The PDK used here is IHP SG13G2 with a modified .lib file: the timing, capacitance and power values were changed, while the .lef, .gds and wire RC files are unchanged. All results below are for the modified .lib, and differ from what the original PDK gives.

[config.mk]
export PLATFORM = ihp-sg13g2
export DESIGN_NAME = usr_shift_reg
export DESIGN_NICKNAME = d
export VERILOG_FILES = /design/src/rtl/usr_shift_reg.sv
export SDC_FILE = /design/constraint.sdc
export NUM_CORES = 1
export LEC_CHECK = 0
export BUFFER_PORTS_ARGS = -buffer_cell sg13g2_buf_1
export CAP_MARGIN = 10
export CORE_MARGIN = 24
export CORE_UTILIZATION = 53
export CTS_BUF_LIST = sg13g2_buf_8
export DETAILED_ROUTE_END_ITERATION = 10
export GPL_TIMING_DRIVEN = 1
export LIB_FILES = /design/modified/sg13g2_stdcell_typ_1p20V_25C.lib
export PLACE_DENSITY_LB_ADDON = 0.1
export RECOVER_POWER = 100
export SYNTH_ARGS = -nofsm -noshare
export SYNTH_HDL_FRONTEND = slang
export SYNTH_SLANG_ARGS = --single-unit
export TNS_END_PERCENT = 30
[constraint.sdc]
create_clock -name clk -period 1.6 [get_ports clk]
set_input_delay 0.08 -clock clk [delete_from_list [all_inputs] [get_ports clk]]
set_output_delay 0.08 -clock clk [all_outputs]
set_load 0.02 [all_outputs]
[src/rtl/usr_shift_reg.sv]
// usr_shift_reg: WIDTH-bit universal shift register with hold/load/shift/rotate/ashr/clear modes
// and a multi-cycle "shift by N" sequencer using a start/busy/done handshake.
// Optional build macro USR_SHIFT_PARITY_EN adds a q_par output (XOR-reduce of q).
module usr_shift_reg #(
  parameter int WIDTH = 8,
  parameter int AMT_W = 3
) (
  input  logic             clk,
  input  logic             rst,
  input  logic             en,
  input  logic [2:0]       mode,
  input  logic [WIDTH-1:0] d,
  input  logic             sin_l,
  input  logic             sin_r,
  input  logic             start,
  input  logic [AMT_W-1:0] amt,
  output logic [WIDTH-1:0] q,
  output logic             sout_l,
  output logic             sout_r,
  output logic             busy,
  output logic             done
`ifdef USR_SHIFT_PARITY_EN
  ,
  output logic             q_par
`endif
);

  typedef enum logic {S_IDLE = 1'b0, S_RUN = 1'b1} state_t;

  localparam logic [2:0] M_HOLD  = 3'b000;
  localparam logic [2:0] M_LOAD  = 3'b001;
  localparam logic [2:0] M_SHL   = 3'b010;
  localparam logic [2:0] M_SHR   = 3'b011;
  localparam logic [2:0] M_ROTL  = 3'b100;
  localparam logic [2:0] M_ROTR  = 3'b101;
  localparam logic [2:0] M_ASHR  = 3'b110;

  state_t             state_q, state_d;
  logic [WIDTH-1:0]   data_q, data_d;
  logic [AMT_W-1:0]   cnt_q, cnt_d;
  logic [2:0]         mode_q, mode_d;
  logic               done_q, done_d;

  // One step of the selected operation applied to the current contents.
  function automatic logic [WIDTH-1:0] step_fn(
    input logic [2:0]       op,
    input logic [WIDTH-1:0] cur,
    input logic [WIDTH-1:0] ld,
    input logic             in_msb,
    input logic             in_lsb
  );
    logic [WIDTH-1:0] res;
    case (op)
      M_HOLD:  res = cur;
      M_LOAD:  res = ld;
      M_SHL:   res = {cur[WIDTH-2:0], in_lsb};
      M_SHR:   res = {in_msb, cur[WIDTH-1:1]};
      M_ROTL:  res = {cur[WIDTH-2:0], cur[WIDTH-1]};
      M_ROTR:  res = {cur[0], cur[WIDTH-1:1]};
      M_ASHR:  res = {cur[WIDTH-1], cur[WIDTH-1:1]};
      default: res = '0;
    endcase
    return res;
  endfunction

  // Only the shifting/rotating modes are worth sequencing over multiple cycles.
  function automatic logic is_multi(input logic [2:0] op);
    return (op >= M_SHL) && (op <= M_ASHR);
  endfunction

  // State and datapath registers; reset wins over everything, en=0 freezes via next-state logic.
  always_ff @(posedge clk) begin
    if (rst) begin
      state_q <= S_IDLE;
      data_q  <= '0;
      cnt_q   <= '0;
      mode_q  <= M_HOLD;
      done_q  <= 1'b0;
    end else begin
      state_q <= state_d;
      data_q  <= data_d;
      cnt_q   <= cnt_d;
      mode_q  <= mode_d;
      done_q  <= done_d;
    end
  end

  // Next-state: single steps in IDLE, latched-mode steps in RUN, done raised with the last step.
  always_comb begin
    state_d = state_q;
    data_d  = data_q;
    cnt_d   = cnt_q;
    mode_d  = mode_q;
    done_d  = 1'b0;
    if (en) begin
      case (state_q)
        S_IDLE: begin
          if (start && is_multi(mode) && (amt != '0)) begin
            mode_d = mode;
            data_d = step_fn(mode, data_q, d, sin_l, sin_r);
            if (amt == AMT_W'(1)) begin
              done_d = 1'b1;
            end else begin
              cnt_d   = amt - AMT_W'(1);
              state_d = S_RUN;
            end
          end else begin
            // A zero-length shift request degenerates to hold but still completes.
            data_d = (start && is_multi(mode)) ? data_q
                                               : step_fn(mode, data_q, d, sin_l, sin_r);
            done_d = start;
          end
        end
        S_RUN: begin
          data_d = step_fn(mode_q, data_q, d, sin_l, sin_r);
          cnt_d  = cnt_q - AMT_W'(1);
          if (cnt_q == AMT_W'(1)) begin
            state_d = S_IDLE;
            done_d  = 1'b1;
          end
        end
        default: state_d = S_IDLE;
      endcase
    end
  end

  // Outputs are straight decodes of the registers.
  always_comb begin
    q      = data_q;
    sout_l = data_q[WIDTH-1];
    sout_r = data_q[0];
    busy   = (state_q == S_RUN);
    done   = done_q;
`ifdef USR_SHIFT_PARITY_EN
    q_par  = ^data_q;
`endif
  end

endmodule

[ihp-sg13g2_excerpts/config.mk]
# Some lines of ihp-sg13g2/config.mk
# A value set with ?= is a default, which the design's own settings replace.
export DONT_USE_CELLS += \
sg13g2_lgcp_1 \
sg13g2_sighold \
sg13g2_slgcp_1 \
sg13g2_dfrbp_2
export IO_PLACER_V ?= Metal2
export IO_PLACER_H ?= Metal3
export MIN_ROUTING_LAYER    ?= Metal2
export MAX_ROUTING_LAYER    ?= Metal5
[ihp-sg13g2_excerpts/tech.lef]
# Some lines of ihp-sg13g2/lef/sg13g2_tech.lef
LAYER Metal2
  TYPE ROUTING ;
  DIRECTION VERTICAL ;
  PITCH 0.48 ;
  WIDTH 0.20 ;
END Metal2
LAYER Metal3
  TYPE ROUTING ;
  DIRECTION HORIZONTAL ;
  PITCH 0.42 ;
  WIDTH 0.20 ;
END Metal3
LAYER Metal4
  TYPE ROUTING ;
  DIRECTION VERTICAL ;
  PITCH 0.48 ;
  WIDTH 0.20 ;
END Metal4
LAYER Metal5
  TYPE ROUTING ;
  DIRECTION HORIZONTAL ;
  PITCH 0.42 ;
  WIDTH 0.20 ;
END Metal5
# Some lines of ihp-sg13g2/lef/sg13g2_stdcell.lef
SITE CoreSite
  CLASS CORE ;
  SIZE 0.48 BY 3.78 ;
END CoreSite
[ihp-sg13g2_excerpts/setRC.tcl]
# Some lines of ihp-sg13g2/setRC.tcl
# kohm/um and pF/um, for estimates until the routed wires are extracted.
set_layer_rc -layer Metal2 -resistance 2.53519E-03 -capacitance 1.69121E-04
set_layer_rc -layer Metal3 -resistance 1.54329E-03 -capacitance 1.82832E-04
set_layer_rc -layer Metal4 -resistance 6.31424E-04 -capacitance 1.66454E-04
set_layer_rc -layer Metal5 -resistance 6.84051E-04 -capacitance 8.57431E-05
set_wire_rc -signal -resistance 2.07259E-03 -capacitance 1.73072E-04
set_wire_rc -clock -resistance 2.48603E-03 -capacitance 1.44812E-04
[ihp-sg13g2_excerpts/modified/cells.lib]
/* Modified .lib (not the original IHP SG13G2 values) */
/* An excerpt, not the whole library; the values are the modified ones that the flow read. It holds,
   for a selection of cell families, the type with the most total area after synthesis of the first
   run. Some cells of the worst setup path after synthesis of the first run are included. Some of
   that path's arcs have their delay table, with only the index points near the path's slews and
   loads. Of an arc's conditions, only those that set its delay on the path are kept. Further tables
   are examples, with their first few index points only. Everything else is left out. */
/* /design/modified/sg13g2_stdcell_typ_1p20V_25C.lib (modified) */
library (sg13g2_stdcell_typ_1p20V_25C) {
  delay_model : table_lookup;
  capacitive_load_unit (1,pf);
  leakage_power_unit : "1pW";
  time_unit : "1ns";
  voltage_unit : "1V";
  input_threshold_pct_fall : 50;
  input_threshold_pct_rise : 50;
  nom_voltage : 1.2;
  output_threshold_pct_fall : 50;
  output_threshold_pct_rise : 50;
  slew_lower_threshold_pct_fall : 20;
  slew_lower_threshold_pct_rise : 20;
  slew_upper_threshold_pct_fall : 80;
  slew_upper_threshold_pct_rise : 80;
  power_lut_template (POWER_7x7ds1) {
    variable_1 : input_transition_time;
    variable_2 : total_output_net_capacitance;
  }
  lu_table_template (TIMING_DELAY_7x7ds1) {
    variable_1 : input_net_transition;
    variable_2 : total_output_net_capacitance;
  }
  power_lut_template (passive_POWER_7x1ds1) {
    variable_1 : input_transition_time;
  }
  cell (sg13g2_a221oi_1) {
    area : 14.5152;
    cell_leakage_power : 71.0352;
    pin (Y) {
      direction : "output";
      function : "!((A1*A2)+(B1*B2)+C1)";
      internal_power () {
        related_pin : "C1";
        rise_power (POWER_7x7ds1) {
          index_1 ("0.0186, 0.0966");
          index_2 ("0.001, 0.0234");
          values ( \
            "0.00246615, 0.00267292", \
            "0.00237133, 0.00251477" \
          );
        }
      }
    }
    pin (A1) {
      direction : "input";
      capacitance : 0.00278856;
    }
    pin (A2) {
      direction : "input";
      capacitance : 0.00282232;
    }
    pin (B1) {
      direction : "input";
      capacitance : 0.00274906;
    }
    pin (B2) {
      direction : "input";
      capacitance : 0.00283935;
    }
    pin (C1) {
      direction : "input";
      capacitance : 0.00268455;
    }
  }
  cell (sg13g2_a22oi_1) {
    area : 10.8486;
    pin (Y) {
      direction : "output";
      function : "!((A1*A2)+(B1*B2))";
      timing () {
        related_pin : "B2";
        timing_sense : negative_unate;
        timing_type : combinational;
        when : "(A1 * !A2)";
        cell_fall (TIMING_DELAY_7x7ds1) {
          index_1 ("0.174, 0.3294");
          index_2 ("0.001, 0.0234");
          values ( \
            "0.11201, 0.311856", \
            "0.141309, 0.39721" \
          );
        }
      }
    }
    pin (A1) {
      direction : "input";
      capacitance : 0.00291739;
    }
    pin (A2) {
      direction : "input";
      capacitance : 0.00290995;
    }
    pin (B1) {
      direction : "input";
      capacitance : 0.0028556;
    }
    pin (B2) {
      direction : "input";
      capacitance : 0.00283447;
    }
  }
  cell (sg13g2_and3_1) {
    area : 12.7008;
    cell_leakage_power : 133.462;
    pin (X) {
      direction : "output";
      function : "(A*B*C)";
      timing () {
        related_pin : "B";
        timing_sense : positive_unate;
        timing_type : combinational;
        cell_fall (TIMING_DELAY_7x7ds1) {
          index_1 ("0.0966, 0.174");
          index_2 ("0.001, 0.0234");
          values ( \
            "0.160922, 0.253065", \
            "0.199018, 0.29384" \
          );
        }
      }
    }
    pin (A) {
      direction : "input";
      capacitance : 0.00263715;
    }
    pin (B) {
      direction : "input";
      capacitance : 0.00261499;
    }
    pin (C) {
      direction : "input";
      capacitance : 0.00262338;
    }
  }
  cell (sg13g2_buf_16) {
    area : 45.36;
    cell_leakage_power : 1177.58;
    pin (X) {
      direction : "output";
      function : "A";
      timing () {
        related_pin : "A";
        timing_sense : positive_unate;
        timing_type : combinational;
        cell_rise (TIMING_DELAY_7x7ds1) {
          index_1 ("0.0186, 0.0966");
          index_2 ("0.001, 0.3744");
          values ( \
            "0.0621263, 0.144236", \
            "0.103907, 0.187341" \
          );
        }
      }
    }
    pin (A) {
      direction : "input";
      capacitance : 0.0139809;
    }
  }
  cell (sg13g2_dfrbpq_1) {
    area : 48.9888;
    cell_leakage_power : 311.415;
    pin (Q) {
      direction : "output";
      function : "IQ";
      timing () {
        related_pin : "CLK";
        timing_sense : non_unate;
        timing_type : rising_edge;
        cell_rise (TIMING_DELAY_7x7ds1) {
          index_1 ("0.0186, 0.0966");
          index_2 ("0.001, 0.0234, 0.039");
          values ( \
            "0.139118, 0.197185, 0.235736", \
            "0.172556, 0.231135, 0.269789" \
          );
        }
      }
    }
    pin (CLK) {
      direction : "input";
      capacitance : 0.00252041;
      internal_power () {
        rise_power (passive_POWER_7x1ds1) {
          index_1 ("0.0186, 0.0966, 0.174");
          values ( \
            "0.00563387, 0.00543685, 0.00545032" \
          );
        }
      }
    }
    pin (D) {
      direction : "input";
      capacitance : 0.00129185;
    }
    pin (RESET_B) {
      direction : "input";
      capacitance : 0.00462886;
    }
    ff (IQ,IQN) {
      clear : "RESET_B'";
      clocked_on : "CLK";
      next_state : "D";
    }
  }
  cell (sg13g2_inv_1) {
    area : 5.4432;
    cell_leakage_power : 34.0217;
    pin (Y) {
      direction : "output";
      function : "!(A)";
      timing () {
        related_pin : "A";
        timing_sense : negative_unate;
        timing_type : combinational;
        cell_rise (TIMING_DELAY_7x7ds1) {
          index_1 ("0.0186, 0.0966");
          index_2 ("0.001, 0.0234, 0.039");
          values ( \
            "0.0201534, 0.083199, 0.125574", \
            "0.0390367, 0.124831, 0.168895" \
          );
        }
      }
    }
    pin (A) {
      direction : "input";
      capacitance : 0.00275275;
    }
  }
  cell (sg13g2_mux2_1) {
    area : 18.144;
    cell_leakage_power : 115.779;
    pin (X) {
      direction : "output";
      function : "(!S*A0)+(S*A1)";
      timing () {
        related_pin : "A0";
        timing_sense : positive_unate;
        timing_type : combinational;
        cell_rise (TIMING_DELAY_7x7ds1) {
          index_1 ("0.0186, 0.0966");
          index_2 ("0.001, 0.0234");
          values ( \
            "0.109645, 0.207655", \
            "0.158932, 0.257404" \
          );
        }
      }
    }
    pin (A0) {
      direction : "input";
      capacitance : 0.00291958;
    }
    pin (A1) {
      direction : "input";
      capacitance : 0.00302884;
    }
    pin (S) {
      direction : "input";
      capacitance : 0.00530283;
    }
  }
  cell (sg13g2_nand3b_1) {
    area : 12.7008;
    cell_leakage_power : 82.0596;
    pin (Y) {
      direction : "output";
      function : "!(!A_N*B*C)";
      timing () {
        related_pin : "A_N";
        timing_sense : positive_unate;
        timing_type : combinational;
        cell_rise (TIMING_DELAY_7x7ds1) {
          index_1 ("0.0186, 0.0966");
          index_2 ("0.001, 0.0234");
          values ( \
            "0.0494171, 0.10755", \
            "0.0795123, 0.138215" \
          );
        }
      }
      internal_power () {
        related_pin : "C";
        rise_power (POWER_7x7ds1) {
          index_1 ("0.0186, 0.0966");
          index_2 ("0.001, 0.0234, 0.039");
          values ( \
            "0.00195122, 0.0019648, 0.00193637", \
            "0.00178811, 0.00188195, 0.00186831" \
          );
        }
      }
    }
    pin (A_N) {
      direction : "input";
      capacitance : 0.00237814;
    }
    pin (B) {
      direction : "input";
      capacitance : 0.00318121;
    }
    pin (C) {
      direction : "input";
      capacitance : 0.00319913;
    }
  }
  cell (sg13g2_nor2b_1) {
    area : 9.072;
    cell_leakage_power : 82.0625;
    pin (Y) {
      direction : "output";
      function : "!(A+!B_N)";
      timing () {
        related_pin : "A";
        timing_sense : negative_unate;
        timing_type : combinational;
        cell_rise (TIMING_DELAY_7x7ds1) {
          index_1 ("0.0186, 0.0966, 0.174");
          index_2 ("0.001, 0.0234");
          values ( \
            "0.0452122, 0.215153", \
            "0.0745652, 0.260301", \
            "0.0903889, 0.303107" \
          );
        }
      }
    }
    pin (A) {
      direction : "input";
      capacitance : 0.00254343;
    }
    pin (B_N) {
      direction : "input";
      capacitance : 0.00197136;
    }
  }
  cell (sg13g2_o21ai_1) {
    area : 9.072;
    cell_leakage_power : 112.71;
    pin (Y) {
      direction : "output";
      function : "!((A1+A2)*B1)";
      timing () {
        related_pin : "A1";
        timing_sense : negative_unate;
        timing_type : combinational;
        cell_rise (TIMING_DELAY_7x7ds1) {
          index_1 ("0.0186, 0.0966");
          index_2 ("0.001, 0.0234");
          values ( \
            "0.102936, 0.344386", \
            "0.146836, 0.394289" \
          );
        }
      }
    }
    pin (A1) {
      direction : "input";
      capacitance : 0.00357384;
    }
    pin (A2) {
      direction : "input";
      capacitance : 0.00354104;
    }
    pin (B1) {
      direction : "input";
      capacitance : 0.00340221;
    }
  }
  cell (sg13g2_or4_1) {
    area : 14.5152;
    cell_leakage_power : 95.5639;
    pin (X) {
      direction : "output";
      function : "(A+B+C+D)";
      timing () {
        related_pin : "C";
        timing_sense : positive_unate;
        timing_type : combinational;
        cell_fall (TIMING_DELAY_7x7ds1) {
          index_1 ("0.0186, 0.0966");
          index_2 ("0.001, 0.0234, 0.039");
          values ( \
            "0.27263, 0.414718, 0.483262", \
            "0.314659, 0.457795, 0.52606" \
          );
        }
      }
    }
    pin (A) {
      direction : "input";
      capacitance : 0.00235494;
    }
    pin (B) {
      direction : "input";
      capacitance : 0.00227241;
    }
    pin (C) {
      direction : "input";
      capacitance : 0.00224259;
    }
    pin (D) {
      direction : "input";
      capacitance : 0.00216788;
    }
  }
  cell (sg13g2_tiehi) {
    area : 7.2576;
    cell_leakage_power : 41.8076;
    pin (L_HI) {
      direction : "output";
      function : "1";
    }
  }
  cell (sg13g2_xnor2_1) {
    area : 14.5152;
    cell_leakage_power : 114.913;
    pin (Y) {
      direction : "output";
      function : "!(A^B)";
    }
    pin (A) {
      direction : "input";
      capacitance : 0.00494718;
    }
    pin (B) {
      direction : "input";
      capacitance : 0.00447771;
    }
  }
  cell (sg13g2_xor2_1) {
    area : 14.5152;
    pin (X) {
      direction : "output";
      function : "(A^B)";
      timing () {
        related_pin : "A";
        timing_sense : positive_unate;
        timing_type : combinational;
        when : "!B";
        cell_rise (TIMING_DELAY_7x7ds1) {
          index_1 ("0.0186, 0.0966");
          index_2 ("0.001, 0.0234, 0.039");
          values ( \
            "0.0962594, 0.275558, 0.396762", \
            "0.145661, 0.324051, 0.445555" \
          );
        }
      }
    }
    pin (A) {
      direction : "input";
      capacitance : 0.00505584;
    }
    pin (B) {
      direction : "input";
      capacitance : 0.00451934;
    }
  }
}
Results with the modified .lib:
## After elaboration in Yosys (flattened, before gate mapping)

Index checks and enable logic that the tools add are counted.

| operators by class | value |
|---|---|
| multiplexer cells | 16 |
| reductions and logical operators | 11 |
| $add $sub $neg | 2 |
| magnitude comparators | 2 |
| equal/unequal tests | 19 |
| bitwise gates (word level) | 2 |

Operator list:

| kind | number |
|---|---|
| $pmux W8 S7 | 2 |
| $eq A3 B3 Y1 const B | 6 |
| $mux W8 | 2 |
| $pmux W8 S2 | 1 |
| $eq A3 B1 Y1 const B | 4 |
| $eq A3 B2 Y1 const B | 4 |
| $reduce_and A3 Y1 | 3 |
| $ne A2 B2 Y1 const B | 4 |
| $logic_not A3 Y1 | 2 |
| $mux W1 | 6 |
| $mux W3 | 2 |
| $pmux W3 S2 | 1 |
| $sub A3 B1 Y3 const B | 2 |
| $pmux W1 S2 | 2 |
| $reduce_and A4 Y1 | 1 |
| $ge A3 B2 Y1 const B | 1 |
| $le A3 B3 Y1 const B | 1 |
| $logic_and A1 B1 Y1 | 3 |
| $ne A3 B3 Y1 const B | 1 |
| $reduce_bool A3 Y1 | 1 |
| $not A1 Y1 | 2 |
| $reduce_or A2 Y1 | 1 |

| word-level totals | value |
|---|---|
| input bits | 20 |
| register bits after elaboration | 16 |
| logic and storage cells | 58 |

## Logic depth before layout (Yosys ltp)

Gate-level depths: netlist of the first run.

| depth | value |
|---|---|
| depth after elaboration | 6 |
| depth in mapped cells | 7 |

## Worst setup path before layout of the first run

OpenSTA, ideal clock, no wires.

| path | value |
|---|---|
| path type | register to register |
| from | register mode_q[1] |
| to | register data_q[7], in the netlist q[7] |
| setup time | 113 ps |
| path slack | 160 ps |
| arrival time | 1,327 ps |
| data required time | 1,487 ps |
| path buffers | 1 |
| cell stages (with the launch flop) | 7 |
| cell sequence | dfrbpq_1 > buf_16 > xor2_1 > a22oi_1 > and3_1 > or4_1 > a21oi_2 |

| between the ends | value |
|---|---|
| longest elaborated chain between the ends | 3 |
| elaborated cells between the ends (all ways) | 12 |
| those cells by class | eq/ne: 8; mux: 2; reduce/logical: 2 |

RTL lines:

| what | line | RTL |
|---|---|---|
| start: declaration | 41 | `logic [2:0] mode_q, mode_d;` |
| start signal: assignment | 83 | `mode_q <= mode_d;` |
| $eq A3 B3 Y1 (tied with other cells) | 53 | `case (op)` |
| $pmux W8 S7 / $ne A2 B2 Y1 (equally long branches) | -- |  |
| $pmux W8 S2 / $reduce_and A4 Y1 (equally long branches) | -- |  |
| end signal: assignment | 81 | `data_q <= data_d;` |
| end: declaration | 39 | `logic [WIDTH-1:0] data_q, data_d;` |

Parallel ways exist; a longest one is shown, timed or not.
A chain may end at the register's enable or synchronous reset.

## Worst setup path after layout of the first run

| path | value |
|---|---|
| from | register state_q, in the netlist busy |
| to | register mode_q[1] |

| between the ends | value |
|---|---|
| longest elaborated chain between the ends | 2 |

RTL lines:

| what | line | RTL |
|---|---|---|
| start: declaration | 38 | `state_t state_q, state_d;` |
| start signal: assignment | 80 | `state_q <= state_d;` |
| $not A1 Y1 (no source line) | -- |  |
| $reduce_and A3 Y1 (no source line) | -- |  |

Every way passes these cells.

## The excerpt's cells in the synthesized netlist of the first run

Instances and area:

| library cell | number | area (um^2) |
|---|---|---|
| dfrbpq_1 | 16 | 783.8 |
| nand3b_1 | 21 | 266.7 |
| a221oi_1 | 11 | 159.7 |
| and3_1 | 10 | 127.0 |
| nor2b_1 | 13 | 117.9 |
| o21ai_1 | 11 | 99.8 |
| buf_16 | 2 | 90.7 |
| inv_1 | 13 | 70.8 |
| mux2_1 | 3 | 54.4 |
| xnor2_1 | 3 | 43.5 |
| a22oi_1 | 4 | 43.4 |
| or4_1 | 2 | 29.0 |
| xor2_1 | 1 | 14.5 |
| tiehi | 1 | 7.3 |
| types not in the excerpt (19) | 84 | 860.0 |
| all cells | 195 | 2,768.6 |

## Cell delays on the worst setup path before layout of the first run

OpenSTA, ideal clock, no wires.

| launch | value |
|---|---|
| path type | register to register |
| launch clock arrival | 0.0000 ns |

Arcs:

| library cell | timing arc | edges | input transition (ns) | fanout | load capacitance (pF) | cell delay (ns) | arrival at the output (ns) |
|---|---|---|---|---|---|---|---|
| dfrbpq_1 | CLK -> Q | rise -> rise | 0.0000 | 1 | 0.0142 | 0.1653 | 0.1653 |
| buf_16 | A -> X | rise -> rise | 0.0604 | 8 | 0.0279 | 0.0905 | 0.2558 |
| xor2_1 | A -> X | rise -> rise | 0.0254 | 8 | 0.0257 | 0.2979 | 0.5537 |
| a22oi_1 | B2 -> Y | rise -> fall | 0.3187 | 1 | 0.0026 | 0.1570 | 0.7107 |
| and3_1 | B -> X | fall -> fall | 0.1492 | 1 | 0.0022 | 0.1918 | 0.9026 |
| or4_1 | C -> X | fall -> fall | 0.0366 | 1 | 0.0056 | 0.3118 | 1.2143 |
| a21oi_2 | A2 -> Y | fall -> rise | 0.0829 | 1 | 0.0013 | 0.1126 | 1.3269 |

| end of the path | value |
|---|---|
| arrival time | 1.3269 ns |
| data required time | 1.4865 ns |
| path slack | 0.1596 ns |

Results with the modified .lib:
==> qor.yml, run 1 <==
timing:
  fin_skew_ns: 0.00425
  tightest_slew_ns: 0.340
  rsz0062_at_grt: "no"
  finalHoldViolCount: 0
  maxSlewViolCount: 0
  finalSetupTns_ns: 0
  setup_viol: 0
  max_freq_ghz: 0.684
  hold_slack_ns: 0.244
  fin_crit_ns: 1.46
  finalCritPeriodShare_pct: 91.4
  slew_headroom_pct: 86.4
  drv_fanout: 0
routing:
  wirelength_um: 6400
  drt-metal2-wl_um: 3340
  drc: 0
  wl_metal3_um: 2760
  vias: 1616
  first_pass_iters: 4
  wl_metal4_um: 301
  avgViaCountPerCell: 6.39
  drt_first_iter_violations: 116
  highest_layer: "Metal4"
  routedWlPerCell_um: 25.3
  antenna_left: 0
layout:
  syn_to_final_growth_pct: 12.2
  design_area_mm2: 0.00311
  drive_gt1_share_pct: 5.14
  diodes: 0
  nets: 275
  final_cells: 253
logic_synthesis:
  synth_ff_type: "dfrbpq_1"
  yosysSeqAreaShare_pct: 28.3
  synth_cell_types: 33
  yosys_warnings: 1
  syn_inst: 195
  netlist_area_mm2: 0.00277
  synth-seq-cells: 16
  synth.avg_cell_area_um2: 14.2
floorplanning:
  taps: 0
  die_y_um: 120
  dieWidth_um: 120
  coreArea_mm2: 0.00490
  start_util_pct: 56.5
  io_pins: 32
  rows: 18
  die_area_mm2: 0.0145
placed_design:
  portBuffers: 31
  placed_cell_area_mm2: 0.00298
  gp_congestion: 0.521
  dp_cells: 246
  place_hpwl_um: 4990
clock_network:
  clk_pin_slew_ns: 0.03
  cts_tree: "done"
  h-tree-depth: 2
  cts_buffer_depth: 2
  clk_root_buffer_cell: "buf_8"
  holdBufCountCts: 0
  cts_buffers: 5
  clkSinkCount: 16
  clk_latency_ns: 0.15
grt:
  antenna_found_initial: 0
  grt.overflow.total: 0
  gr-usage-all-layers_pct: 6.34
  grt_pass1_vias: 1620
  grt_max_degree: 9
  grt_pass1_wl_um: 10100
worst_setup_path:
  critPathArrivalTime_ns: 1.50
  path_max_fanout: 8
  cp_data_required_time_ns: 1.64
  endpoint_kind: "register"
  criticalPathCategory: "reg2reg"
  crit_path_start_kind: "register"
power_and_ir_drop:
  powerDensity_mw_per_mm2: 226
  report.power.total_mw: 0.701
  ir_worst_vdd_mv: 2.41
  p_leak_nw: 86.6
job:
  cap_violations: 0
worst_hold_path:
  hold_class: "in2reg"
status:
  status: "complete, no violations"
-- power breakdown --
part / internal [mW] / switching [mW]
clock: 0.115 / 0.103
combinational: 0.0587 / 0.114
sequential: 0.291 / 0.0198
-- per-layer routing --
metal	up-vias	GRT usage [%]
Metal1	827	-
Metal2	723	16.3
Metal3	66	9.60
Metal4	0	0.231
Metal5	-	0
-- worst max-delay path, stage by stage, from the launching register on --
cell	delay, ns
dfrbpq_1	0.20
buf_1	0.15
nor2b_1	0.16
nand3_1	0.10
nor3_1	0.30
mux2_2	0.35
nor2b_1	0.10
-- kinds of logic (layout without fill, tap and decap cells) --
logic type	after synthesis	in the layout	share of synthesized area [%]
AND/OR/NAND/NOR	106	106	39.6
flip-flops	16	16	28.3
other	1	16	0.262
multiplexers	4	4	2.69
buffers and inverters	29	72	12.6
XOR/XNOR	4	4	2.10
AO/OA/AOI/OAI	35	35	14.4
-- sequential cells by signal, summed over array words and instances (netlist names) --
register and count:
busy 1, cnt_q 3, done 1, mode_q 3
q 8
-- layout make-up --
type                    count  area (µm²)
multi-input cells         149        1620
tie cells                  16         116
clock buffers               5         118
repair buffers             54         394
fillers                   282        1790
inverters                  13        70.8
flip-flops and latches     16         784
-- worst paths after layout --
path / startpoint / cells past startpoint / end / slack, ns
max: busy / 6 / mode_q[1] / 0.14
min: rst / 3 / q[6] / 0.24
max reg2reg: busy / 6 / mode_q[1] / 0.14
min reg2reg: q[6] / 2 / q[6] / 0.33
-- through the flow --
step / utilization [%] / setup slack (ns)
global placement: 60.8 / 0.188
detailed placement: 60.8 / 0.151
finish: 63.4 / 0.137
floorplan: - / 0.160
CTS: 63.2 / 0.130
global route: 63.4 / 0.0197
-- synthesized netlist by cell type, types with 3 or more instances --
cell / count / area share [%]
nand3_1: 18 / 5.9
nand2_1: 9 / 2.4
a221oi_1: 11 / 5.8
buf_1: 6 / 1.6
xnor2_1: 3 / 1.6
inv_1: 13 / 2.6
a21oi_1: 6 / 2.0
buf_4: 4 / 2.1
nor4_1: 5 / 2.0
nor2_1: 4 / 1.0
o21ai_1: 11 / 3.6
mux2_1: 3 / 2.0
dfrbpq_1: 16 / 28
nor3_1: 6 / 2.0
buf_8: 3 / 2.6
nor2b_1: 13 / 4.3
or2_1: 3 / 0.98
a22oi_1: 4 / 1.6
nand4_1: 8 / 3.1
and3_1: 10 / 4.6
nand3b_1: 21 / 9.6
-- what timing repair did --
action | CTS | global route
setup buffers | 0 | 2
resized for setup | 0 | 1
endpoints found under the setup margin | 0 | 6
-- layout by cell type (no fill, tap or decap), types with 4 or more instances in the layout --
| cell type | instances |
|---|---|
| buf_1 | 53 |
| nand3b_1 | 21 |
| nand3_1 | 18 |
| dfrbpq_1 | 16 |
| tiehi | 16 |
| inv_1 | 13 |
| nor2b_1 | 13 |
| o21ai_1 | 11 |
| a221oi_1 | 11 |
| and3_1 | 10 |
| nand2_1 | 9 |
| nand4_1 | 8 |
| a21oi_1 | 7 |
| nor3_1 | 6 |
| nor4_1 | 5 |
| buf_8 | 5 |
| nor2_1 | 4 |
| a22oi_1 | 4 |
Note: power is estimated with default switching activity, not from simulation.
==> inputs of run 2 (changes only) <==
- RECOVER_POWER: 100 -> unset
Results with the modified .lib:
==> qor.yml, run 2 (synthesized netlist as in run 1, its figures left out) <==
status:
  status: "complete, no violations"
clock_network:
  clk_root_buffer_cell: "buf_8"
  cts_buffers: 5
  clk_latency_ns: 0.15
  clkSinkCount: 16
  cts_buffer_depth: 2
  holdBufCountCts: 0
  clk_pin_slew_ns: 0.03
  cts_tree: "done"
  h-tree-depth: 2
routing:
  vias: 1625
  drt_first_iter_violations: 126
  antenna_left: 0
  wirelength_um: 6370
  routedWlPerCell_um: 25.2
  wl_metal4_um: 389
  drt-metal2-wl_um: 3220
  highest_layer: "Metal4"
  drc: 0
  first_pass_iters: 4
  avgViaCountPerCell: 6.42
  wl_metal3_um: 2760
timing:
  finalSetupTns_ns: 0
  setup_viol: 0
  rsz0062_at_grt: "no"
  tightest_slew_ns: 0.341
  worst_slack_ns: 0.137
  drv_fanout: 0
  fin_skew_ns: 0.00425
  finalHoldViolCount: 0
  finalCritPeriodShare_pct: 91.4
  fin_crit_ns: 1.46
  max_freq_ghz: 0.684
  hold_slack_ns: 0.242
  maxSlewViolCount: 0
  slew_headroom_pct: 86.4
worst_setup_path:
  startpoint: "busy"
  path_max_fanout: 8
  critical_path.max_stage_delay_ns: 0.35
  critPathArrivalTime_ns: 1.50
  cp_data_required_time_ns: 1.64
  worstPathCellList: "buf_1 -> nor2b_1 -> nand3_1 -> nor3_1 -> mux2_2 -> nor2b_1"
  endpoint_kind: "register"
  r2r-start: "busy"
  crit_slowest_cell: "mux2_2"
  criticalPathCategory: "reg2reg"
  crit_path_start_kind: "register"
  path_common_cell: "nor2b_1"
  reg2reg_slack_ns: 0.14
grt:
  gr-usage-all-layers_pct: 6.34
  antenna_found_initial: 0
  grt_pass1_wl_um: 10100
  grt_max_degree: 9
  grt_pass1_vias: 1620
  grt.overflow.total: 0
placed_design:
  placed_cell_area_mm2: 0.00298
  place_ws_ns: 0.151
  place_hpwl_um: 4990
  gp_congestion: 0.521
  portBuffers: 31
power_and_ir_drop:
  powerDensity_mw_per_mm2: 225
  p_int_mw: 0.465
  pwr-share-seq_pct: 44.4
  p_sw_share_pct: 33.7
  p_comb_share_pct: 24.7
  power_frac_clock_pct: 31.0
  p_leak_nw: 86.6
  power.switching_mw: 0.236
  ir_worst_vdd_mv: 2.40
floorplanning:
  die_area_mm2: 0.0145
  die_y_um: 120
  start_util_pct: 56.5
  io_pins: 32
  taps: 0
  rows: 18
  coreArea_mm2: 0.00490
  dieWidth_um: 120
layout:
  layout_commonest_cell: "buf_1"
  drive_gt1_share_pct: 5.93
  largest_reg_flops: 8
  design_area_mm2: 0.00311
  syn_to_final_growth_pct: 12.5
  diodes: 0
  nets: 275
  mostFrequentLayoutCells: "53 x buf_1, 21 x nand3b_1, 18 x nand3_1"
worst_hold_path:
  min_from: "rst"
  hold_class: "in2reg"
job:
  cap_violations: 0
[run 2: critical path, delay by kind of cell, from the launching register on]
family | cells | cell delay, ns
buf+inv | 1 | 0.14
flops | 1 | 0.20
mux | 1 | 0.35
simple gates | 4 | 0.66
[run 2: worst paths after layout]
kind,end,cells past startpoint
min reg2reg,q[6],2
min,q[6],3
max,mode_q[1],6
max reg2reg,mode_q[1],6
[run 2: layout make-up]
type	count	area, µm²
fill	279	1790
clock buffer	5	118
tie	16	116
timing repair buffer	54	394
inverter	13	70.8
multi-input combinational	149	1630
sequential	16	784
[run 2: power by group through the flow]
stage	sequential [mW]	clock, mW	combinational (mW)
after global placement	0.311	0	0.162
final	0.311	0.217	0.173
after CTS	0.311	0.226	0.169
after global routing	0.314	0.247	0.194
after detailed placement	0.313	0	0.168
after floorplan	0.312	0	0.123
[run 2: routing by layer]
metal   vias to the layer above  global-route usage (%)
Metal1                      829                       -
Metal2                      719                    16.3
Metal3                       77                    9.60
Metal4                        0                   0.231
Metal5                        -                       0
[run 2: repair_timing]
action                                  4_1_cts  5_1_grt
endpoints found under the setup margin        0        6
resized for setup                             0        1
setup buffers                                 0        2
[run 2: stage by stage]
stage / power [mW] / utilization [%] / std cells
after floorplan: 0.434 / - / 210
after global placement: 0.473 / 60.8 / 246
after detailed placement: 0.480 / 60.8 / 246
after CTS: 0.706 / 63.2 / 251
after global routing: 0.754 / 63.6 / 253
final: 0.701 / 63.6 / 253
